File: src/rtl/mm_tile_ctrl.sv
// mm_tile_ctrl: sequencer for a row-major C = A x B matrix-multiply datapath.
// Walks the output in blocks of LANES adjacent columns. For each block it
// clears the lane accumulators and streams dim1 A/B reads. It then presents
// one C write with a mask for the partial last block of a row.
// A stall freezes INIT/MAC/WB. Bad or overflowing dimensions reject the job.

// Per-lane column-valid bit: lane IDX is live when j0+IDX lies inside dim2.
module mm_tile_lane #(
    parameter int N   = 8,
    parameter int IDX = 0
) (
    input  logic [N-1:0] j0,
    input  logic [N-1:0] dim2,
    output logic         active
);
    // wide compare so j0+IDX never wraps
    localparam int W = N + 32;

    assign active = (W'(j0) + W'(IDX)) < W'(dim2);
endmodule

module mm_tile_ctrl #(
    parameter int N     = 8,
    parameter int M     = 16,
    parameter int LANES = 4
) (
    input  logic             clk,
    input  logic             rst,
    input  logic             start,
    input  logic [N-1:0]     dim0,
    input  logic [N-1:0]     dim1,
    input  logic [N-1:0]     dim2,
    input  logic             stall,
    output logic             loaddim,
    output logic [M-1:0]     aadr,
    output logic [M-1:0]     badr,
    output logic             abufread,
    output logic             bbufread,
    output logic             init0reg,
    output logic             ldreg,
    output logic             valid,
    output logic [M-1:0]     cadr,
    output logic [LANES-1:0] lane_mask,
    output logic             busy,
    output logic             done,
    output logic             err
);
    typedef enum logic [2:0] {
        S_IDLE, S_LOAD, S_CHECK, S_INIT, S_MAC, S_WB, S_DONE
    } state_t;

    // product width: wide enough for a full dim*dim product and for 2^M itself
    localparam int PW = (2 * N > M + 1) ? 2 * N : M + 1;
    localparam int JW = N + 32;

    state_t state, nstate;

    logic [N-1:0] d0, d1, d2;      // dims latched in LOAD
    logic [N-1:0] i, j0, k;        // row, first column of block, inner index
    logic [M-1:0] a_row;           // i*dim1
    logic [M-1:0] c_row;           // i*dim2
    logic [M-1:0] a_ptr;           // i*dim1 + k
    logic [M-1:0] b_ptr;           // k*dim2 + j0
    logic         err_q;

    logic [PW-1:0]    p01, p12, p02, lim;
    logic             dim_bad;
    logic             last_col, last_row, k_last;
    logic [LANES-1:0] mask_raw;

    assign p01 = PW'(d0) * PW'(d1);
    assign p12 = PW'(d1) * PW'(d2);
    assign p02 = PW'(d0) * PW'(d2);
    assign lim = PW'(1) << M;

    assign dim_bad = (d0 == '0) || (d1 == '0) || (d2 == '0) ||
                     (p01 > lim) || (p12 > lim) || (p02 > lim);

    assign last_col = (JW'(j0) + JW'(LANES)) >= JW'(d2);
    assign last_row = (i == d0 - N'(1));
    assign k_last   = (k == d1 - N'(1));

    // one mask bit per lane, each from its own lane instance
    genvar l;
    generate
        for (l = 0; l < LANES; l++) begin : g_lane
            mm_tile_lane #(.N(N), .IDX(l)) u_lane (
                .j0    (j0),
                .dim2  (d2),
                .active(mask_raw[l])
            );
        end
    endgenerate

    // state register
    always_ff @(posedge clk) begin
        if (rst) state <= S_IDLE;
        else     state <= nstate;
    end

    // next-state and strobe decode; stall suppresses strobes and holds state
    always_comb begin
        nstate   = state;
        loaddim  = 1'b0;
        abufread = 1'b0;
        bbufread = 1'b0;
        init0reg = 1'b0;
        ldreg    = 1'b0;
        valid    = 1'b0;
        done     = 1'b0;
        unique case (state)
            S_IDLE:  if (start) nstate = S_LOAD;
            S_LOAD: begin
                loaddim = 1'b1;
                nstate  = S_CHECK;
            end
            S_CHECK: nstate = dim_bad ? S_DONE : S_INIT;
            S_INIT: begin
                if (!stall) begin
                    init0reg = 1'b1;
                    nstate   = S_MAC;
                end
            end
            S_MAC: begin
                if (!stall) begin
                    abufread = 1'b1;
                    bbufread = 1'b1;
                    ldreg    = 1'b1;
                    if (k_last) nstate = S_WB;
                end
            end
            S_WB: begin
                valid = 1'b1;
                if (!stall) nstate = (last_row && last_col) ? S_DONE : S_INIT;
            end
            S_DONE: begin
                done   = 1'b1;
                nstate = S_IDLE;
            end
            default: nstate = S_IDLE;
        endcase
    end

    // counters and incremental address bases; all hold while stalled
    always_ff @(posedge clk) begin
        if (rst) begin
            d0    <= '0;
            d1    <= '0;
            d2    <= '0;
            i     <= '0;
            j0    <= '0;
            k     <= '0;
            a_row <= '0;
            c_row <= '0;
            a_ptr <= '0;
            b_ptr <= '0;
            err_q <= 1'b0;
        end else begin
            unique case (state)
                S_LOAD: begin
                    d0    <= dim0;
                    d1    <= dim1;
                    d2    <= dim2;
                    err_q <= 1'b0;
                end
                S_CHECK: begin
                    err_q <= dim_bad;
                    i     <= '0;
                    j0    <= '0;
                    k     <= '0;
                    a_row <= '0;
                    c_row <= '0;
                end
                S_INIT: begin
                    if (!stall) begin
                        k     <= '0;
                        a_ptr <= a_row;
                        b_ptr <= M'(j0);
                    end
                end
                S_MAC: begin
                    if (!stall) begin
                        k     <= k + N'(1);
                        a_ptr <= a_ptr + M'(1);
                        b_ptr <= b_ptr + M'(d2);
                    end
                end
                S_WB: begin
                    if (!stall) begin
                        if (last_col) begin
                            j0    <= '0;
                            i     <= i + N'(1);
                            a_row <= a_row + M'(d1);
                            c_row <= c_row + M'(d2);
                        end else begin
                            j0 <= j0 + N'(LANES);
                        end
                    end
                end
                default: ;
            endcase
        end
    end

    assign aadr      = a_ptr;
    assign badr      = b_ptr;
    assign cadr      = (state == S_WB) ? (c_row + M'(j0)) : '0;
    assign lane_mask = (state == S_WB) ? mask_raw : '0;
    assign busy      = (state != S_IDLE);
    assign err       = err_q;
endmodule

File: config.mk
export PLATFORM = asap7
export DESIGN_NAME = mm_tile_ctrl
export DESIGN_NICKNAME = d
export VERILOG_FILES = /design/src/rtl/mm_tile_ctrl.sv
export SDC_FILE = /design/constraint.sdc
export NUM_CORES = 1
export LEC_CHECK = 0
export ABC_AREA = 1
export ABC_CLOCK_PERIOD_IN_PS = 465
export BUFFER_PORTS_ARGS = -buffer_cell BUFx2_ASAP7_75t_R
export CORE_MARGIN = 1.5
export CORE_UTILIZATION = 45
export CORNER = TC
export CTS_CLUSTER_SIZE = 12
export DETAILED_ROUTE_END_ITERATION = 10
export PLACE_DENSITY = 0.65
export SLEW_MARGIN = 0
export SYNTH_ARGS = -nofsm -noshare
export SYNTH_HDL_FRONTEND = slang
export SYNTH_SLANG_ARGS = --single-unit
File: constraint.sdc
# times in ps, capacitances in fF
create_clock -name clk -period 465 [get_ports clk]
set_input_delay 69.75 -clock clk [delete_from_list [all_inputs] [get_ports clk]]
set_output_delay 69.75 -clock clk [all_outputs]
set_load 1 [all_outputs]
==> results.yml <==
setup_path:
  crit_path_max_fanout: 5
  regToRegSetupSlack_ps: 34
  critPathTopFamily: "simple AND/OR/NAND/NOR gates"
  cp_data_arrival_time_ps: 394
  timing.critical_path.cells: "AND2x2 -> NOR2x1 -> NAND2x1 -> INVx1 -> AND4x1 -> OR3x2 -> NAND2x2 -> NOR2x2 -> BUFx3 -> AOI21x1 -> NOR2x1 -> BUFx2"
  worstSetupPathType: "reg2out"
  timing.critical_path.depth: 12
  type_of_element_launching_the_critical_path: "flop"
  worst_setup_path_endpoint: "cadr[15]"
  crit_path_top_delay_cell: "DFFHQNx1_ASAP7_75t_R"
  rr_worst_depth: 13
  worst_r2r_startpoint: "j0[2]"
  worst_ep_required_time_ps: 395
  crit_start: "j0[6]"
  critical_path.reg2reg.endpoint: "c_row[11]"
  critical_path.most_common_cell: "NOR2x1_ASAP7_75t_R"
  crit_path_end_kind: "output port"
  worst_path_largest_cell_delay_ps: 63
  timing.critical_path.buf_inv: 3
sta:
  report.final.hold_viol_count: 0
  fin_ws_ps: 1.68
  rsz_0062_raised_after_global_routing: "true"
  maxSlewViolCount: 0
  timing.final.setup_violations: 0
  fin_crit_sh: 0.996
  maxSlewHeadroom: 0.598
  achievable-frequency_mhz: 2160
  finalClockSkew_ps: 6.45
  min_period_ps: 463
  actual_slew_at_the_worst_max_slew_pin_ps: 129
logic_synthesis:
  synth_async_sr_flop_share: 0
  syn-mean-instance-area_um2: 0.117
  synth_fp_nets: 1057
  synth_sequential_area_ratio: 0.277
  post_synth_instance_area_um2: 120
  ys_warn_count: 1
  netlist_instances: 1022
  netlist_cell_types: 40
  synth_flop_type: "DFFHQNx1_ASAP7_75t_R"
  synth.ff_latch_count: 114
drt:
  wire_per_inst_um: 2.07
  topRoutingLayerUsed: "M5"
  drt-m2-wl_um: 1040
  ant_nets: 0
  m3_wirelength_um: 1280
  drt_pre_antenna_iters: 4
  drt_iter0_drc: 158
  viasPerCell: 7.04
  total_via_count_in_the_routed_design: 8807
  wire_length_reported_by_the_detailed_router_um: 2590
  route.detailed.drc: 0
  m4_wirelength_um: 208
die:
  number_of_ports_placed_on_the_die_boundary: 89
  design.die.area_um2: 374
  die_width_um: 19.3
  row_count: 60
  initial_utilization: 0.454
  core_ar_um2: 264
  chipHeight_um: 19.3
cts:
  numClockSinks: 114
  cts_root_buffer: "BUFx4_ASAP7_75t_R"
  clock_latency_ps: 86
  clockBufferDepth: 2
  clk_pin_slew_ps: 15
  postCtsHoldBufs: 0
  numCtsBuffers: 17
  cts.htree.levels: 4
  tritoncts: "done"
cells_and_area:
  fill_cells: 1434
  antenna-diode-count: 0
  most-common-layout-cells: "148 x INVx1_ASAP7_75t_R, 109 x DFFHQNx1_ASAP7_75t_R, 98 x NOR2x1_ASAP7_75t_R"
  layout.nets: 1153
  multi_input_area_um2: 75.5
  layout-area-overhead-vs-synth_pct: 12.6
  commonest_non_fill_non_tap_cell_in_the_layout: "INVx1_ASAP7_75t_R"
  post_route_cells_drive_above_1_share: 0.325
  utilization: 0.511
  sequential_cell_area_um2: 33.3
  final-instance-count-excl-fill: 1251
power_and_ir_drop:
  worst_ir_drop_vdd_v: 0.00493
  post-layout-total-power_uw: 1500
  total_leakage_power_uw: 0.130
  cellPowerDensity_nw_per_um2: 11100
grt:
  largest_net_degree_at_the_start_of_global_routing: 26
  grt_overflow: 0
  grt_pass1_wl_um: 4060
  first_global_vias: 8138
  global_route.usage.total: 0.0850
place:
  placed_cells_incl_taps: 1206
  dp_worst_setup_slack_ps: 23.4
  detailed_place_hpwl_um: 2010
  finalWeightedCongestion: 0.578
  io_buffers: 88
flow_run:
  number_of_maximum_capacitance_violations: 0
min_path:
  min-delay-path-class: "in2reg"
outcome:
  status: "finished clean"
[how the worst min path moves through the flow]
stage               slack, ps  cells after the start        end  startpoint
floorplan                  51                      1   a_row[2]    a_row[2]
finish                     20                      2        err         rst
global placement           53                      1  a_row[13]   a_row[13]
detailed placement         53                      1  a_row[13]   a_row[13]
global route               17                      3      d1[1]     dim1[1]
CTS                        18                      2        err         rst
[cells by family after synthesis]
group           after synthesis  synth area share
buf+inv                     207            0.0945
simple gates                356             0.278
flops                       114             0.277
fa+ha+maj                    12            0.0174
compound gates              277             0.258
xor+xnor                     56            0.0748
[registers in the layout, indices dropped and copies added, names as in the netlist]
signal	count
j0	6
d2	8
aadr	16
c_row	16
state	3
err	1
d0	8
k	8
d1	8
i	8
a_row	16
badr	16
[stage by stage]
stage | setup TNS, ps | hold WS (ps) | area [um2]
after global routing | -79.3 | 16.9 | 135
after detailed placement | 0 | 52.8 | 128
after CTS | 0 | 18.4 | 135
final | 0 | 20.5 | 135
after global placement | 0 | 52.7 | 128
after floorplan | 0 | 51.5 | 120
[cell usage after synthesis (2+ instances only)]
| cell | count | share of area |
|---|---|---|
| AO22x1_ASAP7_75t_R | 2 | 0.0022 |
| BUFx2_ASAP7_75t_R | 39 | 0.024 |
| AO21x1_ASAP7_75t_R | 85 | 0.062 |
| OR3x1_ASAP7_75t_R | 24 | 0.017 |
| OA21x2_ASAP7_75t_R | 30 | 0.026 |
| NAND3x1_ASAP7_75t_R | 11 | 0.015 |
| BUFx3_ASAP7_75t_R | 2 | 0.0015 |
| MAJx2_ASAP7_75t_R | 5 | 0.0055 |
| INVx2_ASAP7_75t_R | 4 | 0.0019 |
| AND2x4_ASAP7_75t_R | 2 | 0.0024 |
| OA22x2_ASAP7_75t_R | 4 | 0.0049 |
| NOR2x2_ASAP7_75t_R | 4 | 0.0049 |
| BUFx6f_ASAP7_75t_R | 5 | 0.0061 |
| DFFHQNx1_ASAP7_75t_R | 114 | 0.28 |
| NAND2x2_ASAP7_75t_R | 6 | 0.0073 |
| AOI21x1_ASAP7_75t_R | 63 | 0.061 |
| AND3x1_ASAP7_75t_R | 36 | 0.026 |
| XNOR2x2_ASAP7_75t_R | 22 | 0.029 |
| OA211x2_ASAP7_75t_R | 29 | 0.028 |
| OR4x1_ASAP7_75t_R | 21 | 0.018 |
| INVx3_ASAP7_75t_R | 2 | 0.0012 |
| AND3x2_ASAP7_75t_R | 4 | 0.0034 |
| BUFx4f_ASAP7_75t_R | 3 | 0.0029 |
| XOR2x2_ASAP7_75t_R | 34 | 0.045 |
| AND2x2_ASAP7_75t_R | 51 | 0.037 |
| NOR2x1_ASAP7_75t_R | 99 | 0.072 |
| NOR3x1_ASAP7_75t_R | 4 | 0.0053 |
| OAI22x1_ASAP7_75t_R | 19 | 0.023 |
| AO221x1_ASAP7_75t_R | 2 | 0.0024 |
| OAI21x1_ASAP7_75t_R | 23 | 0.022 |
| NAND2x1_ASAP7_75t_R | 90 | 0.066 |
| FAx1_ASAP7_75t_R | 7 | 0.012 |
| AOI211x1_ASAP7_75t_R | 8 | 0.012 |
| AOI22x1_ASAP7_75t_R | 10 | 0.012 |
| INVx1_ASAP7_75t_R | 151 | 0.055 |
| AND4x1_ASAP7_75t_R | 3 | 0.0026 |
[final cells by class]
cell class	instances	share of cell area
multi-input cells	701	0.559
flip-flops and latches	114	0.247
clock buffers	21	0.0331
repair buffers	127	0.0738
inverters	157	0.0521
well taps	120	0.0259
clock inverters	11	0.00950
[power by group]
group          switching [uW]  internal, uW
Clock                     145           214
Combinational             407           327
Sequential               47.3           363
[routing by layer]
layer,global-route usage,vias up
M7,0,-
M5,0.0192,0
M4,0.0232,76
M2,0.196,4808
M6,0,0
M3,0.174,386
M1,-,3537
[repair_timing]
action                     CTS  global route
setup endpoints to repair    9             8
gates resized for setup     11             3
hold endpoints to repair     0             0
setup buffers               11             2
pin swaps                    3             2
cloned                       0             0
Note: power is estimated with default switching activity, not from simulation.
